--- src/rtl/hamming_stream_decoder.sv ---
// Two-stage pipelined Hamming (2^R-1, 2^R-1-R) SEC decoder with valid/ready streaming and
// saturating error counters. Define HAMMING_DEC_SECDED_EN to add the overall-parity SEC-DED mode.
module hamming_stream_decoder #(
  parameter int R     = 4,
  parameter int CNT_W = 16,
  localparam int N    = (1 << R) - 1,
  localparam int K    = N - R,
`ifdef HAMMING_DEC_SECDED_EN
  localparam int CW   = N + 1
`else
  localparam int CW   = N
`endif
) (
  input  logic             CLK,
  input  logic             RST_N,
  input  logic             IN_VALID,
  output logic             IN_READY,
  input  logic [CW-1:0]    IN_CODEWORD,
  output logic             OUT_VALID,
  input  logic             OUT_READY,
  output logic [K-1:0]     OUT_DATA,
  output logic [R-1:0]     OUT_SYNDROME,
  output logic             OUT_CORRECTED,
  output logic             OUT_UNCORRECTABLE,
  input  logic             CNT_CLR,
  output logic [CNT_W-1:0] CORR_COUNT,
  output logic [CNT_W-1:0] UNCORR_COUNT
);

  function automatic logic [R-1:0] syndrome(input logic [N-1:0] cw);
    logic [R-1:0] s;
    s = '0;
    for (int i = 0; i < N; i++)
      for (int k = 0; k < R; k++)
        if (((i + 1) & (1 << k)) != 0) s[k] = s[k] ^ cw[i];
    return s;
  endfunction

  // Data bits live at the non-power-of-2 positions, packed upward from the LSB.
  function automatic logic [K-1:0] extract(input logic [N-1:0] cw);
    logic [K-1:0] d;
    int j;
    d = '0;
    j = 0;
    for (int i = 0; i < N; i++)
      if (((i + 1) & i) != 0) begin
        d[j] = cw[i];
        j++;
      end
    return d;
  endfunction

  logic [1:0]       vld_pipe_q, vld_pipe_d;   // [0] stage 1, [1] stage 2
  logic [N-1:0]     s1_cw_q, s1_cw_d;
  logic [R-1:0]     s1_syn_q, s1_syn_d;
  logic [K-1:0]     out_data_q, out_data_d;
  logic [R-1:0]     out_syn_q, out_syn_d;
  logic             out_corr_q, out_corr_d;
  logic [CNT_W-1:0] corr_cnt_q, corr_cnt_d;
  logic             s2_load, s1_adv, in_fire, out_fire;
  logic [N-1:0]     fix_cw;
  logic [R-1:0]     fix_idx;
  logic             fix_corr, fix_unc;
`ifdef HAMMING_DEC_SECDED_EN
  logic             s1_par_q, s1_par_d;
  logic             out_unc_q, out_unc_d;
  logic [CNT_W-1:0] uncorr_cnt_q, uncorr_cnt_d;
`endif

  assign s2_load  = !vld_pipe_q[1] | OUT_READY;
  assign s1_adv   = vld_pipe_q[0] & s2_load;
  assign IN_READY = !vld_pipe_q[0] | s1_adv;
  assign in_fire  = IN_VALID & IN_READY;
  assign out_fire = vld_pipe_q[1] & OUT_READY;

  always_comb begin
    fix_cw   = s1_cw_q;
    fix_idx  = s1_syn_q - R'(1);
    fix_corr = 1'b0;
    fix_unc  = 1'b0;
`ifdef HAMMING_DEC_SECDED_EN
    // Parity mismatch means an odd error count; zero syndrome then blames the parity bit itself.
    if (s1_par_q) begin
      fix_corr = 1'b1;
      if (s1_syn_q != '0) fix_cw[fix_idx] = ~s1_cw_q[fix_idx];
    end else if (s1_syn_q != '0) begin
      fix_unc = 1'b1;
    end
`else
    if (s1_syn_q != '0) begin
      fix_corr        = 1'b1;
      fix_cw[fix_idx] = ~s1_cw_q[fix_idx];
    end
`endif
  end

  always_comb begin
    vld_pipe_d = vld_pipe_q;
    s1_cw_d    = s1_cw_q;
    s1_syn_d   = s1_syn_q;
    out_data_d = out_data_q;
    out_syn_d  = out_syn_q;
    out_corr_d = out_corr_q;
`ifdef HAMMING_DEC_SECDED_EN
    s1_par_d   = s1_par_q;
    out_unc_d  = out_unc_q;
`endif
    if (in_fire) begin
      vld_pipe_d[0] = 1'b1;
      s1_cw_d       = IN_CODEWORD[N-1:0];
      s1_syn_d      = syndrome(IN_CODEWORD[N-1:0]);
`ifdef HAMMING_DEC_SECDED_EN
      s1_par_d      = ^IN_CODEWORD;
`endif
    end else if (s1_adv) begin
      vld_pipe_d[0] = 1'b0;
    end
    // Payload only changes when a real word moves in, so a stalled output stays put.
    if (s2_load) begin
      vld_pipe_d[1] = vld_pipe_q[0];
      if (vld_pipe_q[0]) begin
        out_data_d = extract(fix_cw);
        out_syn_d  = s1_syn_q;
        out_corr_d = fix_corr;
`ifdef HAMMING_DEC_SECDED_EN
        out_unc_d  = fix_unc;
`endif
      end
    end
  end

  always_comb begin
    corr_cnt_d = corr_cnt_q;
    if (CNT_CLR) corr_cnt_d = '0;
    else if (out_fire && out_corr_q && corr_cnt_q != '1) corr_cnt_d = corr_cnt_q + CNT_W'(1);
`ifdef HAMMING_DEC_SECDED_EN
    uncorr_cnt_d = uncorr_cnt_q;
    if (CNT_CLR) uncorr_cnt_d = '0;
    else if (out_fire && out_unc_q && uncorr_cnt_q != '1) uncorr_cnt_d = uncorr_cnt_q + CNT_W'(1);
`endif
  end

  always_ff @(posedge CLK or negedge RST_N) begin
    if (!RST_N) begin
      vld_pipe_q   <= '0;
      s1_cw_q      <= '0;
      s1_syn_q     <= '0;
      out_data_q   <= '0;
      out_syn_q    <= '0;
      out_corr_q   <= 1'b0;
      corr_cnt_q   <= '0;
`ifdef HAMMING_DEC_SECDED_EN
      s1_par_q     <= 1'b0;
      out_unc_q    <= 1'b0;
      uncorr_cnt_q <= '0;
`endif
    end else begin
      vld_pipe_q   <= vld_pipe_d;
      s1_cw_q      <= s1_cw_d;
      s1_syn_q     <= s1_syn_d;
      out_data_q   <= out_data_d;
      out_syn_q    <= out_syn_d;
      out_corr_q   <= out_corr_d;
      corr_cnt_q   <= corr_cnt_d;
`ifdef HAMMING_DEC_SECDED_EN
      s1_par_q     <= s1_par_d;
      out_unc_q    <= out_unc_d;
      uncorr_cnt_q <= uncorr_cnt_d;
`endif
    end
  end

  assign OUT_VALID     = vld_pipe_q[1];
  assign OUT_DATA      = out_data_q;
  assign OUT_SYNDROME  = out_syn_q;
  assign OUT_CORRECTED = out_corr_q;
  assign CORR_COUNT    = corr_cnt_q;
`ifdef HAMMING_DEC_SECDED_EN
  assign OUT_UNCORRECTABLE = out_unc_q;
  assign UNCORR_COUNT      = uncorr_cnt_q;
`else
  assign OUT_UNCORRECTABLE = fix_unc & 1'b0;
  assign UNCORR_COUNT      = '0;
`endif

endmodule
--- config.mk ---
export PLATFORM = ihp-sg13g2
export DESIGN_NAME = hamming_stream_decoder
export DESIGN_NICKNAME = d
export VERILOG_FILES = /design/src/rtl/hamming_stream_decoder.sv
export SDC_FILE = /design/constraint.sdc
export NUM_CORES = 1
export LEC_CHECK = 0
export ABC_AREA = 0
export BUFFER_PORTS_ARGS = -buffer_cell sg13g2_buf_4
export CAP_MARGIN = 25
export CORE_MARGIN = 22
export CORE_UTILIZATION = 58
export CTS_CLUSTER_SIZE = 6
export DETAILED_ROUTE_END_ITERATION = 6
export PLACE_DENSITY = 0.9
export SLEW_MARGIN = 20
export SYNTH_ARGS = -nofsm -noshare
export SYNTH_HDL_FRONTEND = slang
export SYNTH_SLANG_ARGS = --single-unit
--- constraint.sdc ---
create_clock -name CLK -period 2.4 [get_ports CLK]
set_clock_uncertainty 0.15 [all_clocks]
set_input_delay 0.24 -clock CLK [delete_from_list [all_inputs] [get_ports CLK]]
set_output_delay 0.24 -clock CLK [all_outputs]
set_load 0.01 [all_outputs]
## Word-level counts from Yosys, hierarchy flattened

Cells that the tools add are included.

| storage, ports and cells | value |
|---|---|
| register bits | 53 |
| bits of input ports | 20 |

| cells by class | value |
|---|---|
| add/sub/neg operators | 2 |
| order comparisons | 2 |
| eq/ne operators | 1 |
| mux-type cells | 11 |
| bitwise logic cells | 34 |
| reduce and logical (&&, ||, !) cells | 9 |

Operators with widths:

| cell | count |
|---|---|
| $mux 16 | 2 |
| $xor 1x1->1 | 28 |
| $add 16x1->16 const B | 1 |
| $ne 16x16->1 const B | 1 |
| $bwmux 15 | 1 |
| $mux 15 | 1 |
| $lt 4x5->1 const B | 1 |
| $mux 1 | 5 |
| $bmux 1 s4 | 1 |
| $demux 1 s4 | 1 |
| $ge 4x1->1 const B | 1 |
| $reduce_bool 2->1 | 2 |
| $reduce_bool 4->1 | 1 |
| $sub 4x1->4 const B | 1 |
| $and 1x1->1 | 3 |
| $logic_and 1x1->1 | 3 |
| $logic_not 1->1 | 2 |
| $or 1x1->1 | 2 |
| $reduce_and 2->1 | 1 |
| $not 1->1 | 1 |

## Longest topological paths before layout

Gate-level depths: netlist of run 1.

| depth | value |
|---|---|
| depth after elaboration | 7 |
| depth in mapped cells | 6 |
| depth with buffers taken out | 5 |

## Worst setup path after synthesis of run 1

Ideal clock, no wire load.

| path | value |
|---|---|
| path type | reg2reg |
| start point | reg corr_cnt_q[0], in the netlist CORR_COUNT[0] |
| end point | reg corr_cnt_q[14], in the netlist CORR_COUNT[14] |
| data arrival time | 1.024 ns |
| data required time | 2.128 ns |
| path slack | 1.104 ns |
| stages on the path, launching flop included | 6 |
| buffers on the path | 0 |
| cells stage by stage | dfrbpq_1 -> nand3_1 -> or4_1 -> nor3_2 -> mux2_1 -> nor2b_2 |

| on the way | value |
|---|---|
| longest elaborated chain between the ends | 3 |
| elaborated cells between the ends (all ways) | 6 |

RTL lines:

| item | RTL line | source |
|---|---|---|
| start, declared | 59 | `logic [CNT_W-1:0] corr_cnt_q, corr_cnt_d;` |
| start signal, assigned | 164 | `corr_cnt_q <= corr_cnt_d;` |
| $add 16x1->16 or $ne 16x16->1 (tied branches) | 135 | `else if (out_fire && out_corr_q && corr_cnt_q != '1) corr_cnt_d = corr_cnt_q + CNT_W'(1);` |
| $mux 16 or $logic_and 1x1->1 (tied branches) | 135 |  |
| $mux 16 or $reduce_bool 2->1 (tied branches) | n/a |  |

Several ways; a longest one is shown, not always the timed one. The select of a mux whose other input is x is not followed.
A chain may end at the register's enable or synchronous reset.

## Worst setup path in the final report of run 1

| path | value |
|---|---|
| start point | reg corr_cnt_q[11], in the netlist CORR_COUNT[11] |
| end point | reg corr_cnt_q[2], in the netlist CORR_COUNT[2] |

| on the way | value |
|---|---|
| longest elaborated chain between the ends | 3 |

RTL lines:

| item | RTL line |
|---|---|
| $ne 16x16->1 | 135 |
| $logic_and 1x1->1 | 135 |
| $reduce_bool 2->1 (no line) | n/a |

No other way between the ends.

==> impl_metrics.ini, run 1 <==
[run_status]
status = finished clean

[sta]
slew_violations = 0
hold_viol_final = 0
rsz0062_at_grt = false
drv_fanout = 0
finalCritPeriodShare = 0.597
setup_violations = 0
finalSetupTns_ns = 0
layout_min_cycle_time_ns = 1.43
fmax_mhz = 698
worst_slew_pin_slew_ns = 0.283
relSlewSlack = 0.887

[cts]
ctsRootBufferMaster = buf_4
clock_path_buffers = 2
cts_inserted_buffers = 9
postCtsSetupRepairBufs = 0
cts.clk_slew.worst_paths_ns = 0.05
cts.sinks = 51
cts_resized = 0
h-tree-depth = 3
clk_latency_ns = 0.23
cts_tree = done

[cells_and_area]
n_antenna_cell = 0
final_cells = 336
drive_gt1_frac = 0.199
final_nets = 353
syn2layout_area_growth_pct = 20.9

[synthesis]
yosysWarnings = 1
netlist_area_sq_um = 4740
syn_avg_cell_area_sq_um = 18.2
yosysTopAreaCellShare = 0.527
synth_common_cells = dfrbpq_1 (51), buf_1 (27), xnor2_1 (27), nand2_1 (23), mux2_1 (20)
yosys.area.top_type = dfrbpq_1
ys_ff_latch = 51
seq_area_frac_synth = 0.527
yosysMostFrequentCell = dfrbpq_1
synth_cells = 261
ys.flop_type = dfrbpq_1
synth_area_leaders = dfrbpq_1 (53%), xnor2_1 (8.3%), mux2_1 (7.6%)
ys_types = 28

[drt]
drc = 0
antenna_left = 0
num_vias = 1904
drt_wl_total_mm = 8.46
wl_per_cell_um = 25.2
firstDrtPassIters = 4
vias_per_cell = 5.67
drtIter0Drc = 98

[die]
core_sq_um = 7850
rows = 23
num_tap_cells = 0
dieArea_sq_um = 18100
die_y_um = 134
start_util = 0.605
ios = 71
die_x_um = 134

[worst_setup_path]
rrSetupSlack_ns = 0.97
critical_path_required_ns = 2.37
critPathMaxFanout = 5
endpoint_kind = flop
start_kind = flop
r2r_start = CORR_COUNT[11]$_DFFE_PN0P_
reg2reg_to = CORR_COUNT[2]$_DFFE_PN0P_
worstRegToRegCells = 5
arrival_ns = 1.40
worstSetupPathType = flop to flop

[placement]
io_buffers = 53
gp_congestion = 0.509
dp.cells = 321
hpwl_mm = 6.89

[hold_path]
holdPathStages = 2
min_path_type = input port to flop
hp-start = IN_VALID
min_to = vld_pipe_q[0]$_DFFE_PN0P_

[global_routing]
grt_max_degree = 9
grt_usage = 0.0661
antenna_found_initial = 0
grt_pass1_vias = 2013
gr-total-overflow = 0
grt_pass1_wl_mm = 13.1

[pwr]
ir_worst_vdd_uv = 8600
leakagePower_nw = 175
powerDensity_nw_per_um2 = 377

[run]
cap_viol_max_count = 0
-- state kept, by name, indices dropped and copies added, names as in the netlist --
name           flops
CORR_COUNT        16
OUT_SYNDROME       4
vld_pipe_q         2
s1_syn_q           4
s1_cw_q           13
OUT_CORRECTED      1
OUT_DATA          11
-- worst max path at each step --
| stage | endpoint | slack (ns) | depth (start not counted) | from |
|---|---|---|---|---|
| after floorplan | CORR_COUNT[14]$_DFFE_PN0P_ | 1.10 | 5 | CORR_COUNT[0]$_DFFE_PN0P_ |
| after global placement | s1_cw_q[4]$_DFFE_PN0P_ | 1.06 | 5 | OUT_READY |
| after detailed placement | CORR_COUNT[2]$_DFFE_PN0P_ | 1.01 | 5 | CORR_COUNT[11]$_DFFE_PN0P_ |
| after CTS | CORR_COUNT[2]$_DFFE_PN0P_ | 1.0 | 5 | CORR_COUNT[11]$_DFFE_PN0P_ |
| after global routing | CORR_COUNT[2]$_DFFE_PN0P_ | 0.91 | 5 | CORR_COUNT[11]$_DFFE_PN0P_ |
| final | CORR_COUNT[2]$_DFFE_PN0P_ | 0.97 | 5 | CORR_COUNT[11]$_DFFE_PN0P_ |
-- stage by stage --
step	setup slack (ns)	total power [W]	hold WS (ns)	instance area (sq um)	util
final	0.968	0.00216	0.0306	5740	0.731
after global routing	0.913	0.00226	0.0157	5740	0.731
after CTS	1.00	0.00217	0.00659	5720	0.729
after detailed placement	1.01	0.00186	0.129	5560	0.709
after global placement	1.06	0.00185	0.125	5560	0.709
after floorplan	1.10	0.00165	0.123	4860	-
-- cell type report --
| cell class | instances | area, sq um |
|---|---|---|
| Sequential cell | 51 | 2500 |
| Fill cell | 334 | 2110 |
| Multi-Input combinational cell | 177 | 2010 |
| Timing Repair Buffer | 73 | 924 |
| Clock buffer | 9 | 131 |
| Tie cell | 17 | 123 |
| Clock inverter | 5 | 27.2 |
| Inverter | 4 | 21.8 |
-- routing by layer --
layer   global-route usage  vias to the layer above  wire (um)
Metal5                   0                        -          0
Metal2               0.172                      848       4570
Metal4                   0                        0        167
Metal1                   -                     1026          -
Metal3               0.102                       30       3720
-- cells by family after synthesis --
| kind of cell | Yosys count | share of synthesized area |
|---|---|---|
| buf+inv | 32 | 0.0478 |
| flops | 51 | 0.527 |
| other cells | 1 | 0.00153 |
| mux | 20 | 0.0765 |
| compound gates | 28 | 0.0577 |
| simple gates | 88 | 0.164 |
| xor+xnor | 41 | 0.125 |
-- layout by cell type (no fill, tap or decap), types with 2 or more instances in the layout --
| master | count |
|---|---|
| tielo | 17 |
| inv_1 | 9 |
| nor2b_1 | 7 |
| o21ai_1 | 13 |
| nor2_1 | 17 |
| buf_4 | 62 |
| nor3_1 | 6 |
| a21oi_1 | 10 |
| mux2_1 | 20 |
| a21o_1 | 4 |
| xor2_1 | 14 |
| buf_1 | 19 |
| nand3_1 | 14 |
| nand2_1 | 23 |
| xnor2_1 | 27 |
| nand2b_1 | 4 |
| nand4_1 | 7 |
| and3_1 | 2 |
| dfrbpq_1 | 51 |
-- timing repair --
item | 4_1_cts | 5_1_grt
endpoints found under the setup margin | 0 | 0
hold endpoints to repair | 0 | 3
hold buffers | 0 | 1
-- report_power, final --
part	internal, W	switching (W)
combinational	0.000235	0.000200
sequential	0.00134	0.0000745
clock	0.000144	0.000173
total	0.00172	0.000447
-- worst max-delay path, cell delays in order (launching register included) --
cell      delay [ns]
dfrbpq_1        0.24
nand3_1         0.24
nor4_2          0.30
a21oi_2         0.16
nand3_1         0.08
mux2_1          0.16
Note: power is estimated with default switching activity, not from simulation.
==> inputs of run 2 (changes only) <==
--- a/config.mk
+++ b/config.mk
@@ -9,10 +9,10 @@
 export BUFFER_PORTS_ARGS = -buffer_cell sg13g2_buf_4
 export CAP_MARGIN = 25
 export CORE_MARGIN = 22
-export CORE_UTILIZATION = 58
+export CORE_UTILIZATION = 54
 export CTS_CLUSTER_SIZE = 6
 export DETAILED_ROUTE_END_ITERATION = 6
-export PLACE_DENSITY = 0.9
+export PLACE_DENSITY = 0.85
 export SLEW_MARGIN = 20
 export SYNTH_ARGS = -nofsm -noshare
 export SYNTH_HDL_FRONTEND = slang
==> constraint.sdc (replaced) <==
create_clock -name CLK -period 1.38 [get_ports CLK]
set_clock_uncertainty 0.15 [all_clocks]
set_input_delay 0.138 -clock CLK [delete_from_list [all_inputs] [get_ports CLK]]
set_output_delay 0.138 -clock CLK [all_outputs]
set_load 0.01 [all_outputs]
==> run 2 against run 1 <==
Maximum frequency increased by 6.1%; via count increased by 7.5%; sequential power rose by 74%; clock power is 75% higher; non-clock buffer count is 37 higher; setup slack lost 0.94 ns; sequential share of layout area is 3.1 points lower; critical path type unchanged; largest cell class unchanged; highest routed layer is now Metal5.
==> impl_metrics.ini, run 2 (same netlist as run 1, synthesis figures left out) <==
[cts]
cts.clk_slew.worst_paths_ns = 0.05
cts_inserted_buffers = 9
cts.sinks = 51
ctsRootBufferMaster = buf_4
cts_tree = done
h-tree-depth = 3
clock_path_buffers = 2
clk_latency_ns = 0.23

[placement]
gp_congestion = 0.513
hpwl_mm = 7.08
dp.cells = 341
io_buffers = 53

[pwr]
p_sw_w = 0.000792
leakagePower_nw = 196
powerDensity_nw_per_um2 = 618
swShare = 0.207
p_int_w = 0.00302
power_frac_comb = 0.213
p_clk_frac = 0.145
ir_worst_vdd_uv = 9640
pwr-share-seq = 0.642

[cells_and_area]
syn2layout_area_growth_pct = 30.1
largest_reg_flops = 16
mostFrequentLayoutCell = buf_4
final_cell_mix = buf_4 (63), dfrbpq_1 (51), buf_1 (38)
post-route-util = 0.727
final_nets = 390
n_antenna_cell = 0
drive_gt1_frac = 0.190
final_cells = 373

[drt]
drt_wl_total_mm = 8.89
drtIter0Drc = 91
vias_per_cell = 5.49
drc = 0
num_vias = 2047
wl_per_cell_um = 23.8
firstDrtPassIters = 4
antenna_left = 0

[sta]
drv_fanout = 0
finalCritPeriodShare = 0.978
layout_min_cycle_time_ns = 1.35
worst_slew_pin_slew_ns = 0.220
hold_viol_final = 0
slew_violations = 0
fmax_mhz = 741
setup_violations = 0
relSlewSlack = 0.912

[global_routing]
grt_pass1_wl_mm = 13.8
use_metal4 = 0
grt_usage = 0.0661
gr-total-overflow = 0
antenna_found_initial = 0
use_metal2 = 0.171
grt_max_degree = 9
grt.busiest_layer = Metal2
grt_pass1_vias = 2147
metal3_usage = 0.102

[run_status]
status = finished clean

[die]
ios = 71
core_sq_um = 8490
dieArea_sq_um = 19000
start_util = 0.559
die_y_um = 138
rows = 24
die_x_um = 138
num_tap_cells = 0

[run]
cap_viol_max_count = 0

[hold_path]
min_path_type = input port to flop

[worst_setup_path]
critPathMaxFanout = 5
worstSetupPathType = flop to flop
critical_path_required_ns = 1.35
endpoint_kind = flop
start_kind = flop
cpPeakStageDelay_ns = 0.31
critPathSlowestCell = or4_1
path_cells = nand3_1 > or4_1 > nor3_2 > mux2_1 > nor2b_2
arrival_ns = 1.32
[run 2: changes by cell type in the layout (fill, tap and decap cells not counted)]
cell	change
dlygate4sd3_1	+15
buf_1	+19
buf_2	+1
buf_4	+1
nor3_1	-1
nor3_2	+1
buf_8	+1
[run 2: through the flow]
step	cell area (sq um)	power, W	TNS (ns)	hold slack [ns]	worst slack (ns)
after floorplan	4860	0.00288	0	0.0848	0.0843
after global placement	5730	0.00324	0	0.125	0.106
after detailed placement	5730	0.00326	0	0.129	0.0514
after CTS	6150	0.00384	0	0.00971	0.0424
after global routing	6170	0.00399	-0.0464	0.00938	-0.0249
final	6170	0.00382	0	0.0196	0.0297
[run 2: power by group through the flow]
stage | combinational (W) | sequential, W | clock (W)
6_report | 0.000812 | 0.00245 | 0.000555
5_1_grt | 0.000888 | 0.00248 | 0.000621
4_1_cts | 0.000811 | 0.00246 | 0.000574
3_5_place_dp | 0.000780 | 0.00248 | 0
3_3_place_gp | 0.000763 | 0.00248 | 0
2_1_floorplan | 0.000418 | 0.00246 | 0
[run 2: final timing paths]
check / startpoint / to / slack (ns) / depth (start not counted)
min reg2reg: OUT_DATA[8]$_DFFE_PN0P_ / OUT_DATA[8]$_DFFE_PN0P_ / 0.14 / 2
max: CORR_COUNT[4]$_DFFE_PN0P_ / CORR_COUNT[14]$_DFFE_PN0P_ / 0.03 / 5
min: OUT_READY / vld_pipe_q[0]$_DFFE_PN0P_ / 0.02 / 3
min in group asynchronous: RST_N / OUT_DATA[3]$_DFFE_PN0P_ / 0.06 / 2
max in group asynchronous: RST_N / CORR_COUNT[2]$_DFFE_PN0P_ / 0.68 / 3
max reg2reg: CORR_COUNT[4]$_DFFE_PN0P_ / CORR_COUNT[14]$_DFFE_PN0P_ / 0.03 / 5
[run 2: critical path: cells and delay by family, from the launching register on]
| family | cells | cell delay [ns] |
|---|---|---|
| flops | 1 | 0.22 |
| mux | 1 | 0.18 |
| simple gates | 4 | 0.69 |
[run 2: routing by layer]
metal | wire length, um | up-vias
Metal3 | 3870 | 26
Metal1 | - | 1106
Metal2 | 4910 | 913
Metal5 | 2 | -
Metal4 | 108 | 2
[run 2: cell type report]
type / instances / area, sq um
sequential: 51 / 2500
fill: 354 / 2320
multi-input combinational: 177 / 2020
timing repair buffer: 110 / 1350
clock buffer: 9 / 131
tie: 17 / 123
clock inverter: 5 / 27.2
inverter: 4 / 21.8
[run 2: what timing repair did]
action / CTS / global route
endpoints found under the hold margin: 18 / 0
endpoints found under the setup margin: 0 / 5
hold buffers: 16 / 0
setup buffers: 0 / 2
resized for setup: 0 / 1
==> inputs of run 3 (changes only) <==
--- a/config.mk
+++ b/config.mk
@@ -12,6 +12,7 @@
 export CORE_UTILIZATION = 54
 export CTS_CLUSTER_SIZE = 6
 export DETAILED_ROUTE_END_ITERATION = 6
+export GPL_TIMING_DRIVEN = 0
 export PLACE_DENSITY = 0.85
 export SLEW_MARGIN = 20
 export SYNTH_ARGS = -nofsm -noshare
==> run 3 against run 2 <==
Power up 1.7%; global-route usage grew 0.34 points; setup slack got worse by 0.0027 ns; hold slack worse by 0.0038 ns; cell count is 5.4% higher.
==> impl_metrics.ini, run 3 (same netlist as run 1, synthesis figures left out) <==
[drt]
drc = 0
drt_wl_total_mm = 9.74
num_vias = 2135
wl_metal3_mm = 4.21
wl_per_cell_um = 24.8
firstDrtPassIters = 4
drtIter0Drc = 135
antenna_left = 0
dr_wl_metal4_um = 125
wl_metal2_mm = 5.40
vias_per_cell = 5.43

[cts]
cts.clk_slew.worst_paths_ns = 0.05
h-tree-depth = 3
cts.sinks = 51
ctsRootBufferMaster = buf_4
clock_path_buffers = 2
cts_tree = done
clk_latency_ns = 0.24
cts_inserted_buffers = 9

[sta]
drv_fanout = 0
layout_min_cycle_time_ns = 1.35
hold_viol_final = 0
rsz0062_at_grt = true
fmax_mhz = 739
setup_violations = 0
setup_slack_ns = 0.0270
finalCritPeriodShare = 0.980
finalSetupTns_ns = 0
worst_slew_pin_slew_ns = 0.236
slew_violations = 0
relSlewSlack = 0.906

[global_routing]
antenna_found_initial = 0
grt_max_degree = 9
grt_usage = 0.0695
grt_pass1_wl_mm = 14.5
grt_pass1_vias = 2179
gr-total-overflow = 0

[pwr]
swShare = 0.217
p_clk_frac = 0.149
powerDensity_nw_per_um2 = 614
ir_worst_vdd_uv = 3820
power_frac_comb = 0.226
pwr-share-seq = 0.626
p_int_w = 0.00304
p_sw_w = 0.000842
leakagePower_nw = 180

[worst_setup_path]
start_kind = flop
worstSetupPathType = flop to flop
endpoint_kind = flop
critical_path_required_ns = 1.35
arrival_ns = 1.33
r2r_start = CORR_COUNT[3]$_DFFE_PN0P_
critPathMaxFanout = 5
critPathLaunch = CORR_COUNT[3]$_DFFE_PN0P_

[run_status]
status = finished clean

[cells_and_area]
drive_gt1_frac = 0.209
final_cell_mix = buf_4 (62), buf_1 (54), dfrbpq_1 (45)
syn2layout_area_growth_pct = 33.3
mostFrequentLayoutCell = buf_4
final_cells = 393
n_antenna_cell = 0
largest_reg_flops = 16
final_nets = 410

[run]
cap_viol_max_count = 0

[die]
die_y_um = 138
rows = 24
die_x_um = 138
core_sq_um = 8490
dieArea_sq_um = 19000
start_util = 0.559
num_tap_cells = 0
ios = 71

[placement]
dp_slack_ns = -0.0116
io_buffers = 52
dp.cells = 347
hpwl_mm = 7.32
gp_congestion = 0.513

[hold_path]
min_path_type = input port to flop
hp-start = OUT_READY
run 3: cell types whose count changed in the layout (fill, tap and decap cells not counted):
cell,previous run,this run
buf_1,38,54
buf_2,1,7
buf_4,63,62
buf_8,1,0
dfrbpq_1,51,45
dfrbpq_2,0,6
nor3_1,5,4
nor3_2,2,3
run 3: cell type report:
cell class,count,area (sq um)
buffer,28,205
clock buffer,9,131
clock inverter,5,27.2
fill,373,2170
inverter,4,21.8
multi-input combinational,177,2030
sequential,51,2510
tie,17,123
timing repair buffer,102,1280
run 3: path summary, 6_finish.rpt:
kind / endpoint / slack (ns) / cells past startpoint
worst max-delay path: CORR_COUNT[14]$_DFFE_PN0P_ / 0.03 / 5
min in group asynchronous: CORR_COUNT[3]$_DFFE_PN0P_ / 0.11 / 2
worst max register to register: CORR_COUNT[14]$_DFFE_PN0P_ / 0.03 / 5
max in group asynchronous: CORR_COUNT[10]$_DFFE_PN0P_ / 0.67 / 3
worst min register to register: OUT_DATA[6]$_DFFE_PN0P_ / 0.14 / 2
worst min-delay path: vld_pipe_q[0]$_DFFE_PN0P_ / 0.02 / 3
run 3: power by group through the flow:
stage	clock (W)	sequential, W	combinational, W
2_1_floorplan	0	0.00246	0.000418
3_3_place_gp	0	0.00245	0.000773
3_5_place_dp	0	0.00246	0.000823
4_1_cts	0.000584	0.00243	0.000856
5_1_grt	0.000634	0.00245	0.000958
6_report	0.000578	0.00243	0.000876
run 3: worst max-delay path, stage by stage (launching register included):
cell      delay, ns
dfrbpq_2       0.22
nand3_1        0.18
or4_1          0.30
nor3_2         0.13
mux2_1         0.18
nor2b_2        0.08
run 3: what timing repair did:
item	CTS	global route
cloned	0	0
endpoints found under the setup margin	11	27
hold buffers	16	0
gates resized for setup	1	11
endpoints found under the hold margin	19	0
pin swaps	3	6
setup buffers	3	13
run 3: through the flow:
stage / total power, W / util / hold WS, ns / instance area, sq um
2_1_floorplan: 0.00288 / - / 0.0848 / 4860
3_3_place_gp: 0.00322 / 0.661 / 0.126 / 5620
3_5_place_dp: 0.00328 / 0.677 / 0.128 / 5750
4_1_cts: 0.00387 / 0.730 / 0.0112 / 6200
5_1_grt: 0.00404 / 0.745 / 0.00712 / 6330
6_report: 0.00388 / 0.745 / 0.0158 / 6330
run 3: per-layer routing:
layer / GRT usage / vias up / part of all wire
Metal1: - / 1142 / -
Metal2: 0.188 / 959 / 0.55
Metal3: 0.101 / 34 / 0.43
Metal4: 0 / 0 / 0.013
Metal5: 0 / - / 0
